[src/rtl/rf_write_arbiter_if.sv]
// Request and write-port bundle for rf_write_arbiter.
// Handshake: requester i holds req_valid[i] with stable req_addr/req_data until a cycle
// where req_valid[i] & req_ready[i]; that cycle is the transfer. req_ready never waits on itself.
interface rf_write_arbiter_if #(
    parameter int NUM_REQ = 2,
    parameter int DATA_W  = 64,
    parameter int ADDR_W  = 5
);
    logic [NUM_REQ-1:0]        req_valid;
    logic [NUM_REQ*ADDR_W-1:0] req_addr;
    logic [NUM_REQ*DATA_W-1:0] req_data;
    logic [NUM_REQ-1:0]        req_ready;
    logic                      regwrite;
    logic [ADDR_W-1:0]         write_reg;
    logic [DATA_W-1:0]         write_data;

    modport master (
        output req_valid, req_addr, req_data,
        input  req_ready, regwrite, write_reg, write_data
    );

    modport slave (
        input  req_valid, req_addr, req_data,
        output req_ready, regwrite, write_reg, write_data
    );
endinterface

[src/rtl/rf_write_arbiter.sv]
// Round-robin owner of the register-file write port, with a post-reset clearing sweep of x1..xN.
// Optional stall counter output enabled by defining RFARB_STALL_CNT_EN.
module rf_write_arbiter #(
    parameter int NUM_REQ    = 2,
    parameter int DATA_W     = 64,
    parameter int ADDR_W     = 5,
    parameter int INIT_SWEEP = 1
) (
    input  logic                 clock,
    input  logic                 reset,
    rf_write_arbiter_if.slave    bus,
`ifdef RFARB_STALL_CNT_EN
    output logic [31:0]          stall_count,
`endif
    output logic                 init_done,
    output logic                 dbg_state
);
    localparam int PTR_W = (NUM_REQ > 1) ? $clog2(NUM_REQ) : 1;
    localparam logic [ADDR_W-1:0] LAST_IDX = '1;

    typedef enum logic {
        ST_INIT = 1'b0,
        ST_RUN  = 1'b1
    } state_e;

    localparam state_e RST_STATE = (INIT_SWEEP != 0) ? ST_INIT : ST_RUN;
    localparam logic   RST_DONE  = (INIT_SWEEP == 0);

    state_e              state_q, state_d;
    logic [ADDR_W-1:0]   cnt_q, cnt_d;
    logic [PTR_W-1:0]    rr_q, rr_d;
    logic                regwrite_q, regwrite_d;
    logic [ADDR_W-1:0]   write_reg_q, write_reg_d;
    logic [DATA_W-1:0]   write_data_q, write_data_d;
    logic                init_done_q, init_done_d;

    logic                grant_vld;
    logic [PTR_W-1:0]    grant_idx;
    logic [ADDR_W-1:0]   grant_addr;
    logic [DATA_W-1:0]   grant_data;
    logic [NUM_REQ-1:0]  ready;

    // State register
    always_ff @(posedge clock) begin
        if (reset) begin
            state_q      <= RST_STATE;
            cnt_q        <= ADDR_W'(1);
            rr_q         <= '0;
            regwrite_q   <= 1'b0;
            write_reg_q  <= '0;
            write_data_q <= '0;
            init_done_q  <= RST_DONE;
        end else begin
            state_q      <= state_d;
            cnt_q        <= cnt_d;
            rr_q         <= rr_d;
            regwrite_q   <= regwrite_d;
            write_reg_q  <= write_reg_d;
            write_data_q <= write_data_d;
            init_done_q  <= init_done_d;
        end
    end

    // Next-state logic: the write port is always registered one cycle after its source.
    always_comb begin
        state_d      = state_q;
        cnt_d        = cnt_q;
        rr_d         = rr_q;
        regwrite_d   = 1'b0;
        write_reg_d  = write_reg_q;
        write_data_d = write_data_q;
        init_done_d  = init_done_q;
        case (state_q)
            ST_INIT: begin
                regwrite_d   = 1'b1;
                write_reg_d  = cnt_q;
                write_data_d = '0;
                cnt_d        = cnt_q + 1'b1;
                if (cnt_q == LAST_IDX) begin
                    state_d     = ST_RUN;
                    init_done_d = 1'b1;
                end
            end
            ST_RUN: begin
                if (grant_vld) begin
                    rr_d         = (grant_idx == PTR_W'(NUM_REQ - 1)) ? '0 : grant_idx + 1'b1;
                    regwrite_d   = (grant_addr != '0);
                    write_reg_d  = grant_addr;
                    write_data_d = grant_data;
                end
            end
            default: state_d = RST_STATE;
        endcase
    end

    // Output logic: grant scan starts at rr_q and wraps; no grant while resetting or sweeping.
    always_comb begin
        int idx;
        idx        = 0;
        grant_vld  = 1'b0;
        grant_idx  = '0;
        grant_addr = '0;
        grant_data = '0;
        ready      = '0;
        if (!reset && state_q == ST_RUN) begin
            for (int k = 0; k < NUM_REQ; k++) begin
                idx = int'(rr_q) + k;
                if (idx >= NUM_REQ) idx = idx - NUM_REQ;
                if (!grant_vld && bus.req_valid[idx]) begin
                    grant_vld  = 1'b1;
                    grant_idx  = PTR_W'(idx);
                    grant_addr = bus.req_addr[idx*ADDR_W +: ADDR_W];
                    grant_data = bus.req_data[idx*DATA_W +: DATA_W];
                    ready[idx] = 1'b1;
                end
            end
        end
    end

    assign bus.req_ready  = ready;
    assign bus.regwrite   = regwrite_q;
    assign bus.write_reg  = write_reg_q;
    assign bus.write_data = write_data_q;
    assign init_done      = init_done_q;
    assign dbg_state      = (state_q == ST_RUN);

`ifdef RFARB_STALL_CNT_EN
    logic [31:0] stall_q, stall_d;

    always_comb begin
        stall_d = stall_q;
        if (state_q == ST_RUN && |(bus.req_valid & ~ready) && stall_q != 32'hFFFF_FFFF)
            stall_d = stall_q + 32'd1;
    end

    always_ff @(posedge clock) begin
        if (reset) stall_q <= '0;
        else       stall_q <= stall_d;
    end

    assign stall_count = stall_q;
`endif
endmodule

[src/flat_wrapper.sv]
// flat-port wrapper written by rule: the top's interface ports become plain ports
module rf_write_arbiter_flat 
#(
    parameter int NUM_REQ    = 2,
    parameter int DATA_W     = 64,
    parameter int ADDR_W     = 5,
    parameter int INIT_SWEEP = 1
)
  (clock, reset, init_done, dbg_state, bus_req_valid, bus_req_addr, bus_req_data, bus_req_ready, bus_regwrite, bus_write_reg, bus_write_data);
  rf_write_arbiter_if #(.NUM_REQ(NUM_REQ), .DATA_W(DATA_W), .ADDR_W(ADDR_W)) bus_i ();
  input  logic clock;
  input  logic reset;
  output logic init_done;
  output logic dbg_state;
  input wire logic [$bits(bus_i.req_valid)-1:0] bus_req_valid;
  input wire logic [$bits(bus_i.req_addr)-1:0] bus_req_addr;
  input wire logic [$bits(bus_i.req_data)-1:0] bus_req_data;
  output wire logic [$bits(bus_i.req_ready)-1:0] bus_req_ready;
  output wire logic [$bits(bus_i.regwrite)-1:0] bus_regwrite;
  output wire logic [$bits(bus_i.write_reg)-1:0] bus_write_reg;
  output wire logic [$bits(bus_i.write_data)-1:0] bus_write_data;
  assign bus_i.req_valid = bus_req_valid;
  assign bus_i.req_addr = bus_req_addr;
  assign bus_i.req_data = bus_req_data;
  assign bus_req_ready = bus_i.req_ready;
  assign bus_regwrite = bus_i.regwrite;
  assign bus_write_reg = bus_i.write_reg;
  assign bus_write_data = bus_i.write_data;
  rf_write_arbiter #(.NUM_REQ(NUM_REQ), .DATA_W(DATA_W), .ADDR_W(ADDR_W), .INIT_SWEEP(INIT_SWEEP)) u_core (.clock(clock), .reset(reset), .bus(bus_i), .init_done(init_done), .dbg_state(dbg_state));
endmodule
[config.mk]
export PLATFORM = asap7
export DESIGN_NAME = rf_write_arbiter_flat
export DESIGN_NICKNAME = d
export VERILOG_FILES = /design/src/rtl/rf_write_arbiter_if.sv /design/src/rtl/rf_write_arbiter.sv /design/src/flat_wrapper.sv
export SDC_FILE = /design/constraint.sdc
export NUM_CORES = 1
export LEC_CHECK = 0
export BUFFER_PORTS_ARGS = -buffer_cell BUFx2_ASAP7_75t_R
export CAP_MARGIN = 20
export CORE_ASPECT_RATIO = 0.5
export CORE_MARGIN = 1
export CORE_UTILIZATION = 35
export CORNER = BC
export DETAILED_ROUTE_END_ITERATION = 7
export PLACE_DENSITY = 0.68
export SLEW_MARGIN = 20
export SYNTH_ARGS = -nofsm -noshare
export SYNTH_HDL_FRONTEND = slang
export SYNTH_SLANG_ARGS = --single-unit
export TNS_END_PERCENT = 10
[constraint.sdc]
# times in ps, capacitances in fF
create_clock -name clock -period 520 [get_ports clock]
set_clock_uncertainty 5 [all_clocks]
set_input_delay 0 -clock clock [delete_from_list [all_inputs] [get_ports clock]]
set_output_delay 0 -clock clock [all_outputs]
set_load 0.5 [all_outputs]
## Word level (Yosys, flattened, before mapping)

Index checks and enable logic that the tools add are counted.

| cells by class | value |
|---|---|
| add/sub/neg operators | 5 |
| multipliers | 2 |
| divide/modulo/power cells | 0 |
| $lt $le $gt $ge | 6 |
| equality and inequality tests | 2 |
| shifts and indexed selects | 4 |
| mux-type cells | 40 |
| bitwise gates (word level) | 2 |
| reduce and logical (&&, ||, !) cells | 9 |

Operator list:

| kind | count |
|---|---|
| 64-bit two-way mux | 4 |
| 128-bit by 32-bit variable part select with 64-bit output | 2 |
| 32-bit two-way mux | 4 |
| 64-bit case mux with 2 select lines | 1 |
| 32-bit by 1-bit greater-or-equal comparator with 1-bit output, second input constant | 2 |
| 32-bit by 3-bit < comparator with 1-bit output, second input constant | 2 |
| 32-bit by 4-bit multiplier with 32-bit output, second input constant | 2 |
| 10-bit by 32-bit variable part select with 5-bit output | 2 |
| 32-bit by 3-bit greater-or-equal comparator with 1-bit output, second input constant | 1 |
| 32-bit by 3-bit subtractor with 32-bit output, second input constant | 1 |
| 5-bit two-way mux | 4 |
| 1-bit two-way mux | 19 |
| 5-bit case mux with 2 select lines | 1 |
| 2-bit two-way mux | 4 |
| 5-bit by 1-bit adder with 5-bit output, second input constant | 1 |
| 5-bit equality test, second input constant | 1 |
| 5-bit nonzero test | 1 |
| 1-bit logical AND | 4 |
| 2-bit AND reduction | 2 |
| 1-bit by 2-bit subtractor with 3-bit output, second input constant | 1 |
| 1-bit by 1-bit adder with 2-bit output, second input constant | 1 |
| 1-bit demux with 1-bit select | 2 |
| 1-bit by 2-bit greater-or-equal comparator with 1-bit output, second input constant | 1 |
| 1-bit zero test | 2 |
| 5 further kinds | 5 |

| storage, ports and cells | value |
|---|---|
| register bits after elaboration | 78 |
| latch bits | 0 |
| bits in writable memories | 0 |
| bits in read-only memories | 0 |
| input port bits | 142 |
| output and inout bits | 74 |
| word-level logic and storage cells | 77 |
| memories kept | 0 |

## Longest topological paths before layout

Gate-level depths: netlist of the first run.

| depth | value |
|---|---|
| depth in word-level cells | 15 |
| depth in mapped cells | 8 |
| depth with buffers taken out | 4 |

## Worst setup path before layout of the first run

OpenSTA, ideal clock, no wires.

| path | value |
|---|---|
| kind | flip-flop to flip-flop |
| from | register u_core.state_q (netlist: u_core.dbg_state) |
| to | register u_core.write_data_q[37] (netlist: u_core.bus.write_data[37]) |
| library setup time | 13.9 ps |
| data arrival time | 157.2 ps |
| required time | 501.1 ps |
| path slack | 344.0 ps |
| cell stages (with the launch flop) | 8 |
| path buffers | 3 |
| period minus slack after synthesis | 176.0 ps |
| cells stage by stage | DFFHQNx1 NOR2x2 OA21x2 BUFx3 BUFx6f BUFx3 OR3x1 AOI21x1 |

| between the ends | value |
|---|---|
| word-level cells in the longest chain between the ends | 4 |
| elaborated cells between the ends (all ways) | 7 |
| those cells by class | 1 x eq/ne; 4 x mux; 1 x bitwise; 1 x reduce/logical |

Ends and longest elaborated chain:

| element | RTL line | source |
|---|---|---|
| start: declaration | rf_write_arbiter.sv:29 | `state_e state_q, state_d;` |
| start signal: assignment | rf_write_arbiter.sv:54 | `state_q <= state_d;` |
| 1-bit logical AND | rf_write_arbiter.sv:105 | `if (!reset && state_q == ST_RUN) begin` |
| 64-bit two-way mux | rf_write_arbiter.sv:105 |  |
| 64-bit two-way mux | rf_write_arbiter.sv:85 | `if (grant_vld) begin` |
| 64-bit case mux with 2 select lines | rf_write_arbiter.sv:73 | `case (state_q)` |
| end signal: assignment | rf_write_arbiter.sv:59 | `write_data_q <= write_data_d;` |
| end: declaration | rf_write_arbiter.sv:34 | `logic [DATA_W-1:0] write_data_q, write_data_d;` |

Parallel ways exist; a longest one is shown, timed or not. The select of a mux whose other input is x is not followed.
A chain may end at the register's enable or synchronous reset.

## Worst setup path in the final report of the first run

| path | value |
|---|---|
| from | input port bus_req_valid[1] |
| to | output port bus_req_ready[0] |

| between the ends | value |
|---|---|
| word-level cells in the longest chain between the ends | 9 |
| elaborated cells between the ends (all ways) | 15 |
| those cells by class | 12 x mux; 1 x bitwise; 2 x reduce/logical |

Ends and longest elaborated chain:

| element | RTL line | source |
|---|---|---|
| start: declaration | flat_wrapper.sv:15 | `input wire logic [$bits(bus_i.req_valid)-1:0] bus_req_valid;` |
| 1-bit two-way mux (implied by the code) (3 in series) | rf_write_arbiter.sv:109 | `if (!grant_vld && bus.req_valid[idx]) begin` |
| 1-bit two-way mux | rf_write_arbiter.sv:109 |  |
| 1-bit two-way mux | rf_write_arbiter.sv:105 |  |
| 1-bit zero test | rf_write_arbiter.sv:109 |  |
| 1-bit logical AND | rf_write_arbiter.sv:109 |  |
| 2-bit two-way mux * | rf_write_arbiter.sv:109 |  |
| 2-bit two-way mux * | rf_write_arbiter.sv:105 |  |
| end: declaration | flat_wrapper.sv:18 | `output wire logic [$bits(bus_i.req_ready)-1:0] bus_req_ready;` |

Every way passes the cells marked *; elsewhere a longest branch is shown, timed or not. The select of a mux whose other input is x is not followed.

==> results.py, run 1 <==
metrics = {
    "outcome": {
        "status": "complete, no violations",
    },
    "clock_tree": {
        "clock-sinks": 78,
        "h-tree-depth": 3,
        "cts_made_buffers": 9,
        "cts_tree": "done",
        "cts_max_path_buffers": 2,
        "path_clk_slew_ps": 23,
        "clkLatencyLatePin_ps": 50,
        "root_buffer": "BUFx4",
        "cts_resized": 0,
    },
    "logic_synthesis": {
        "synth_nets": 740,
        "synth_area_sq_um": 71.2,
        "synth_cell_types": 27,
        "avgSynthCellArea_sq_um": 0.119,
        "synthCells": 598,
        "ys_seq_elements": 78,
        "seq_area_frac_synth_pct": 31.9,
        "yosysWarnings": 1,
    },
    "global_routing": {
        "grt_max_degree": 76,
        "grt_usage_pct": 9.32,
        "grt_pass1_vias": 7002,
        "grt_pass1_wl_mm": 3.26,
        "grt_overflow": 0,
    },
    "power_and_ir_drop": {
        "internal_power_uw": 380,
        "power_switching_uw": 145,
        "vdd_drop_max_uv": 2180,
        "seqPwrFrac_pct": 43.4,
        "p_sw_share_pct": 27.6,
        "comb_power_share_pct": 20.9,
        "leakage_uw": 0.0735,
        "powerDensity_mw_per_mm2": 4720,
        "power_frac_clock_pct": 35.7,
    },
    "timing": {
        "max_freq_mhz": 3350,
        "setup_ws_ps": 221,
        "worst_pin_slew_ps": 223,
        "slew-limit-headroom_pct": 30.4,
        "slew_violations": 0,
        "setup_tns_ps": 0,
        "whs_ps": 0.971,
        "period_needed_ps": 299,
        "period_share_pct": 57.4,
        "finalSetupViolations": 0,
        "rsz0062_at_grt": "no",
        "finalHoldViolCount": 0,
    },
    "layout": {
        "largest_register_ff_count": 64,
        "drive_above_1_share_pct": 60.6,
        "fin_nets": 1243,
        "design_area_sq_um": 111,
        "final_cell_mix": "BUFx2 (555), DFFHQNx1 (77), INVx1 (74)",
        "fin_cells": 1180,
        "area_growth_pct": 56.3,
        "layout_commonest_cell": "BUFx2",
        "diodes": 0,
    },
    "routing": {
        "wl_m2_um": 738,
        "avgViaCountPerCell": 6.71,
        "ant_nets": 0,
        "route.m3.wl_mm": 1.11,
        "drtPass1Iterations": 4,
        "wl_m4_um": 203,
        "drc": 0,
        "via_count": 7916,
        "dr.max_layer_used": "M5",
        "drt_iter0_drc": 130,
        "routedWlPerCell_um": 1.86,
        "wl_mm": 2.20,
    },
    "setup_path": {
        "worst_setup_path_start_kind": "input port",
        "cp.arrival_ps": 294,
        "critPathKind": "input port to output port",
        "path_max_fanout": 74,
        "cp_data_required_time_ps": 515,
        "crit_path_end_kind": "output port",
    },
    "die": {
        "coreArea_sq_um": 201,
        "dieWidth_um": 22.2,
        "start_util_pct": 35.4,
        "io_pins": 216,
        "die_area_sq_um": 268,
        "rows": 37,
        "chipHeight_um": 12.1,
    },
    "worst_hold_path": {
        "hold_class": "input port to register",
    },
    "placed_design": {
        "placed_area_sq_um": 84.2,
        "place_ws_ps": 214,
        "place_inst": 824,
        "dp_hpwl_mm": 1.31,
        "portBuffers": 215,
        "gp_congestion": 0.564,
    },
    "flow_run": {
        "maxCapViolations": 0,
    },
}
==> per-layer routing <==
metal	vias to the layer above	track usage, %
M4	176	3.22
M7	-	0
M6	0	0
M1	3104	-
M2	4070	19.2
M5	0	3.99
M3	566	19.1
==> power groups by stage <==
stage          sequential (uW)  combinational (uW)  clock (uW)
2_1_floorplan              237                51.4           0
3_3_place_gp               237                75.4           0
3_5_place_dp               237                75.8           0
4_1_cts                    228                90.9         189
5_1_grt                    228                 114         198
6_report                   228                 110         188
==> path summary, 6_finish.rpt <==
kind | from | to | slack [ps] | depth (start not counted)
setup / recovery | bus_req_valid[1] | bus_req_ready[0] | 221 | 6
hold / removal | reset | u_core.bus.write_data[55]$_SDFFE_PP0P_ | 1 | 4
setup reg to reg | u_core.dbg_state$_SDFF_PP0_ | u_core.bus.write_data[12]$_SDFFE_PP0P_ | 234 | 7
hold reg to reg | u_core.init_done$_SDFFE_PP0P_ | u_core.init_done$_SDFFE_PP0P_ | 42 | 2
==> metrics by stage <==
stage / util, % / power (uW)
2_1_floorplan: - / 288
3_5_place_dp: 41.8 / 313
5_1_grt: 55.3 / 540
6_report: 55.3 / 525
4_1_cts: 49.2 / 509
3_3_place_gp: 41.8 / 313
==> Yosys cell counts (all sizes together) <==
cell type | n | area share (%)
AO221 | 2 | 0.41
BUF | 70 | 7.9
OR3 | 65 | 8.0
AO32 | 1 | 0.16
OR4 | 2 | 0.29
NAND2 | 7 | 0.86
OR2 | 2 | 0.25
INV | 75 | 4.6
AO222 | 1 | 0.25
XOR2 | 2 | 0.45
NOR2 | 3 | 0.45
OAI21 | 66 | 11
OA31 | 1 | 0.31
OR5 | 2 | 0.33
OA21 | 6 | 0.86
DFFHQN | 78 | 32
AND2 | 4 | 0.49
AOI21 | 65 | 11
AND3 | 70 | 8.6
OA211 | 72 | 12
AO21 | 3 | 0.37
OAI22 | 1 | 0.20
==> cell type report <==
class / instances / area [sq um]
well taps: 74 / 2.16
inverters: 75 / 3.30
clock inverters: 5 / 0.773
repair buffers: 562 / 41.2
multi-input cells: 375 / 39.6
flip-flops and latches: 78 / 22.8
fillers: 1017 / 89.9
clock buffers: 11 / 1.59
==> worst max-delay path: stages <==
cell and delay [ps]:
BUFx2 10, BUFx3 57, INVx2 101, OA21x2 48, AND2x2 19, BUFx2 15
==> logic make-up (layout without fill, tap and decap cells) <==
family	Yosys count	after routing	share of synthesized area (%)
xor+xnor	2	2	0.450
flops	78	78	31.9
compound gates	218	218	35.8
buf+inv	145	653	12.6
simple gates	155	155	19.2
==> repair_timing <==
action	4_1_cts	5_1_grt
setup buffers	0	0
hold endpoints to repair	70	45
hold buffers	170	170
Power figures use the tool's default switching activity.
==> run 2: changes to the inputs <==
- clock period: 520 -> 283 ps (I/O delays scaled with it)
==> results.py, run 2 (synthesis gave the netlist of run 1 again) <==
metrics = {
    "clock_tree": {
        "cts_max_path_buffers": 2,
        "root_buffer": "BUFx4",
        "clkLatencyLatePin_ps": 49,
        "cts_resized": 0,
        "cts_setup_buffers": 0,
        "cts_hold_buf": 170,
        "cts_made_buffers": 9,
        "h-tree-depth": 3,
        "cts_tree": "done",
        "path_clk_slew_ps": 21,
        "clock-sinks": 78,
    },
    "global_routing": {
        "grt_usage_pct": 9.64,
        "grt_pass1_wl_mm": 3.32,
        "grt_pass1_vias": 7147,
        "grt_overflow": 0,
        "grt_max_degree": 75,
    },
    "die": {
        "dieWidth_um": 22.2,
        "die_area_sq_um": 268,
        "chipHeight_um": 12.1,
        "start_util_pct": 35.4,
        "io_pins": 216,
        "coreArea_sq_um": 201,
        "rows": 37,
    },
    "setup_path": {
        "cp_data_required_time_ps": 319,
        "reg2reg_depth": 8,
        "critPathKind": "register to register",
        "crit_top_cell": "BUFx2",
        "slowest_stage": "DFFHQNx1",
        "cp.arrival_ps": 278,
        "path_max_fanout": 34,
        "crit_chain": "NAND2x2, BUFx3, AND3x1, BUFx2, OAI21x1, BUFx2, AOI21x1, BUFx2",
        "max_stage_delay_ps": 46,
        "crit_path_end_kind": "register",
        "worst_setup_path_start_kind": "register",
    },
    "routing": {
        "via_count": 7990,
        "wl_mm": 2.29,
        "ant_nets": 0,
        "drc": 0,
        "avgViaCountPerCell": 6.74,
        "drtPass1Iterations": 4,
        "routedWlPerCell_um": 1.93,
        "drt_iter0_drc": 139,
    },
    "timing": {
        "max_freq_mhz": 4140,
        "finalHoldViolCount": 0,
        "worst_pin_slew_ps": 131,
        "period_share_pct": 85.3,
        "setup_tns_ps": 0,
        "period_needed_ps": 241,
        "finalSetupViolations": 0,
        "rsz0062_at_grt": "no",
        "slew-limit-headroom_pct": 59.0,
        "whs_ps": 4.62,
        "slew_violations": 0,
    },
    "flow_run": {
        "maxCapViolations": 0,
    },
    "placed_design": {
        "placed_area_sq_um": 84.7,
        "portBuffers": 215,
        "gp_congestion": 0.569,
        "dp_hpwl_mm": 1.36,
    },
    "layout": {
        "diodes": 0,
        "area_growth_pct": 57.9,
        "layout_commonest_cell": "BUFx2",
        "fin_nets": 1248,
        "design_area_sq_um": 112,
        "final_cell_mix": "BUFx2 (555), DFFHQNx1 (77), INVx1 (74)",
        "drive_above_1_share_pct": 60.8,
        "largest_register_ff_count": 64,
        "fill_cells": 976,
    },
    "power_and_ir_drop": {
        "vdd_drop_max_uv": 4600,
        "leakage_uw": 0.0747,
        "powerDensity_mw_per_mm2": 9300,
        "power_uw": 1050,
    },
    "worst_hold_path": {
        "hold_class": "input port to register",
        "holdPathStages": 4,
    },
    "outcome": {
        "status": "complete, no violations",
    },
}
-- run 2: per-stage QoR --
step | cells | utilization, % | setup WS (ps)
finish | 1185 | 55.9 | 41.6
global route | 1185 | 55.9 | 36.9
CTS | 1015 | 49.7 | 48.6
detailed placement | 829 | 42.1 | 69.5
global placement | 829 | 42.1 | 72.2
floorplan | 598 | - | 107
-- run 2: worst max-delay path: cells and delay by family (launching register included) --
family | cells | cell delay [ps]
buffers and inverters | 4 | 96
and+or+nand+nor | 2 | 58
DFF | 1 | 46
AOI/OAI and AO/OA | 2 | 15
-- run 2: area by class of cell --
class / instances / area, sq um / area share (%)
Multi-Input combinational cell: 375 / 39.6 / 35.2
Timing Repair Buffer: 567 / 41.7 / 37.1
Tap cell: 74 / 2.16 / 1.92
Inverter: 75 / 3.30 / 2.93
Sequential cell: 78 / 22.8 / 20.2
Clock inverter: 2 / 0.423 / 0.376
Clock buffer: 14 / 2.58 / 2.29
-- run 2: routing by layer --
metal	GRT usage, %	vias to the layer above	wire length, um
M6	0	0	0
M7	0	-	0
M3	19.5	559	1160
M5	4.85	0	162
M2	19.7	4129	754
M1	-	3114	-
M4	3.18	188	207
-- run 2: final timing paths --
kind | start | to | slack, ps
hold / removal | bus_req_addr[0] | u_core.bus.write_reg[0]$_SDFFE_PP0P_ | 5
setup reg to reg | u_core.rr_q$_SDFFE_PP0P_ | u_core.bus.write_data[22]$_SDFFE_PP0P_ | 42
setup / recovery | u_core.rr_q$_SDFFE_PP0P_ | u_core.bus.write_data[22]$_SDFFE_PP0P_ | 42
hold reg to reg | u_core.init_done$_SDFFE_PP0P_ | u_core.init_done$_SDFFE_PP0P_ | 43
-- run 2: power by group --
part / switching [uW] / total [uW] / internal (uW)
combinational: 83.3 / 202 / 119
sequential: 3.36 / 419 / 416
clock: 170 / 425 / 255
==> run 3: changes to the inputs <==
- ABC_AREA: unset -> 1
- CTS_BUF_LIST: unset -> BUFx16f_ASAP7_75t_R
- PLACE_DENSITY: 0.68 -> 0.66
==> results.py, run 3 <==
metrics = {
    "timing": {
        "rsz0062_at_grt": "no",
        "finalHoldViolCount": 0,
        "whs_ps": 2.36,
        "slew-limit-headroom_pct": 32.8,
        "slew_violations": 0,
        "setup_ws_ps": -5.38,
        "period_share_pct": 102,
        "worst_pin_slew_ps": 215,
        "finalSetupViolations": 8,
        "period_needed_ps": 288,
        "max_freq_mhz": 3470,
    },
    "layout": {
        "largest_register_ff_count": 64,
        "fin_nets": 1364,
        "diodes": 0,
        "layout_commonest_cell": "BUFx2",
        "utilization_pct": 47.1,
        "drive_above_1_share_pct": 40.5,
        "final_cell_mix": "BUFx2 (377), NAND2x1 (208), INVx1 (145)",
        "fill_cells": 1447,
        "area_growth_pct": 31.2,
    },
    "routing": {
        "routedWlPerCell_um": 1.84,
        "drt_iter0_drc": 141,
        "avgViaCountPerCell": 6.57,
        "ant_nets": 0,
        "drtPass1Iterations": 4,
        "via_count": 8612,
        "drc": 0,
        "wl_mm": 2.41,
    },
    "clock_tree": {
        "root_buffer": "BUFx16f",
        "cts_max_path_buffers": 2,
        "clkLatencyLatePin_ps": 38,
        "cts_resized": 0,
        "clock-sinks": 78,
        "cts_setup_buffers": 0,
        "cts_made_buffers": 9,
        "cts_hold_buf": 162,
        "path_clk_slew_ps": 9,
        "cts_tree": "done",
        "h-tree-depth": 3,
    },
    "power_and_ir_drop": {
        "vdd_drop_max_uv": 3850,
        "power_switching_uw": 302,
        "powerDensity_mw_per_mm2": 9380,
        "seqPwrFrac_pct": 36.5,
        "internal_power_uw": 861,
        "power_frac_clock_pct": 41.0,
        "comb_power_share_pct": 22.5,
        "leakage_uw": 0.0766,
        "p_sw_share_pct": 26.0,
    },
    "logic_synthesis": {
        "synth_nets": 1028,
        "synth_area_sq_um": 94.6,
        "synthCells": 886,
        "ys.flop_type": "DFFHQNx1",
        "async_flop_share_pct": 0,
        "avgSynthCellArea_sq_um": 0.107,
        "yosysMostFrequentCell": "NAND2x1",
        "synthTopCellsByCount": "NAND2x1 (208), INVx1 (144), DFFHQNx1 (78)",
        "synth_area_leaders": "DFFHQNx1 (24%), NAND2x1 (19%), AOI21x1 (9.4%), AO22x1 (8.9%), OAI21x1 (8.4%)",
        "ys_seq_elements": 78,
        "synth_cell_types": 26,
        "synth.top_cell.area_share_pct": 24.0,
        "yosysWarnings": 1,
        "synth_area_leader_cell": "DFFHQNx1",
        "seq_area_frac_synth_pct": 24.0,
    },
    "setup_path": {
        "cp_data_required_time_ps": 308,
        "critPathKind": "register to register",
        "worst_setup_path_start_kind": "register",
        "startpoint": "u_core.rr_q$_SDFFE_PP0P_",
        "r2r-start": "u_core.rr_q$_SDFFE_PP0P_",
        "path_max_fanout": 97,
        "cp.arrival_ps": 313,
        "r2r_slack_ps": -5,
        "crit_path_end_kind": "register",
    },
    "die": {
        "chipHeight_um": 13.6,
        "rows": 42,
        "dieWidth_um": 25.2,
        "die_area_sq_um": 344,
        "coreArea_sq_um": 263,
        "start_util_pct": 35.9,
        "io_pins": 216,
    },
    "global_routing": {
        "grt_usage_pct": 8.54,
        "grt_pass1_vias": 8596,
        "grt_max_degree": 98,
        "grt_pass1_wl_mm": 3.79,
        "grt_overflow": 0,
    },
    "outcome": {
        "violations": "setup timing",
        "status": "complete, but fails checks",
    },
    "worst_hold_path": {
        "hold_class": "input port to register",
        "hold_start": "bus_req_data[97]",
    },
    "placed_design": {
        "portBuffers": 215,
        "gp_congestion": 0.550,
        "dp_hpwl_mm": 1.71,
    },
    "flow_run": {
        "maxCapViolations": 0,
    },
}
-- run 3: cell types whose count changed in the layout (fill, tap and decap cells not counted), moves of 7 or more --
cell,delta
AND2x2,+68
AND3x1,-63
AO21x1,+67
AO22x1,+64
AOI21x1,+11
AOI22x1,+8
BUFx16f,+9
BUFx2,-178
BUFx4,-9
INVx1,+71
INVx2,+7
NAND2x1,+202
OA211x2,-70
OR3x1,-65
-- run 3: final cells by class --
type	count	area (sq um)	share of cell area, %
clock buffers	9	2.89	2.33
clock inverters	6	0.321	0.259
inverters	149	6.65	5.36
multi-input cells	591	59.6	48.1
flip-flops and latches	78	22.8	18.4
well taps	84	2.45	1.97
repair buffers	393	29.3	23.7
-- run 3: metrics by stage --
step	worst slack [ps]	area [sq um]	std cells	TNS, ps	power, uW
global placement	37.9	109	1133	0	639
global route	3.43	124	1310	0	1190
detailed placement	38.8	109	1133	0	642
floorplan	91.9	94.6	886	0	574
CTS	31.7	124	1310	0	1170
finish	-5.38	124	1310	-26.3	1160
-- run 3: routing by layer --
| metal | up-vias | GRT usage [%] | part of all wire (%) | wire length (um) |
|---|---|---|---|---|
| M7 | - | 0 | 0 | 0 |
| M6 | 0 | 0 | 0 | 0 |
| M5 | 0 | 4.77 | 9.5 | 228 |
| M4 | 221 | 2.10 | 6.4 | 153 |
| M3 | 468 | 18.1 | 49 | 1170 |
| M2 | 4430 | 16.7 | 35 | 853 |
| M1 | 3493 | - | - | - |
-- run 3: cells by family after synthesis --
group                  count (synthesis)  share of synthesized area [%]
buffers and inverters                217                           12.9
XOR/XNOR                               1                          0.170
AO/OA/AOI/OAI                        290                           34.8
flip-flops                            78                           24.0
AND/OR/NAND/NOR                      300                           28.0
-- run 3: path summary, 6_finish.rpt --
path                                             to  cells past startpoint
min          u_core.bus.write_data[33]$_SDFFE_PP0P_                      6
max reg2reg  u_core.bus.write_data[63]$_SDFFE_PP0P_                      8
min reg2reg           u_core.init_done$_SDFFE_PP0P_                      1
max          u_core.bus.write_data[63]$_SDFFE_PP0P_                      8
-- run 3: power groups by stage --
stage / Sequential, uW / Combinational, uW / Clock [uW]
after global placement: 435 / 204 / 0
after CTS: 425 / 261 / 483
after detailed placement: 435 / 207 / 0
final: 425 / 262 / 477
after floorplan: 434 / 140 / 0
after global routing: 424 / 274 / 497
-- run 3: critical path, stage by stage (launching register included) --
cell and delay (ps):
DFFHQNx3 62, BUFx6f 30, NAND2x1 42, OAI21x1 12
BUFx2 19, AO22x1 18, BUFx2 14, NAND2x1 8
AOI21x1 8
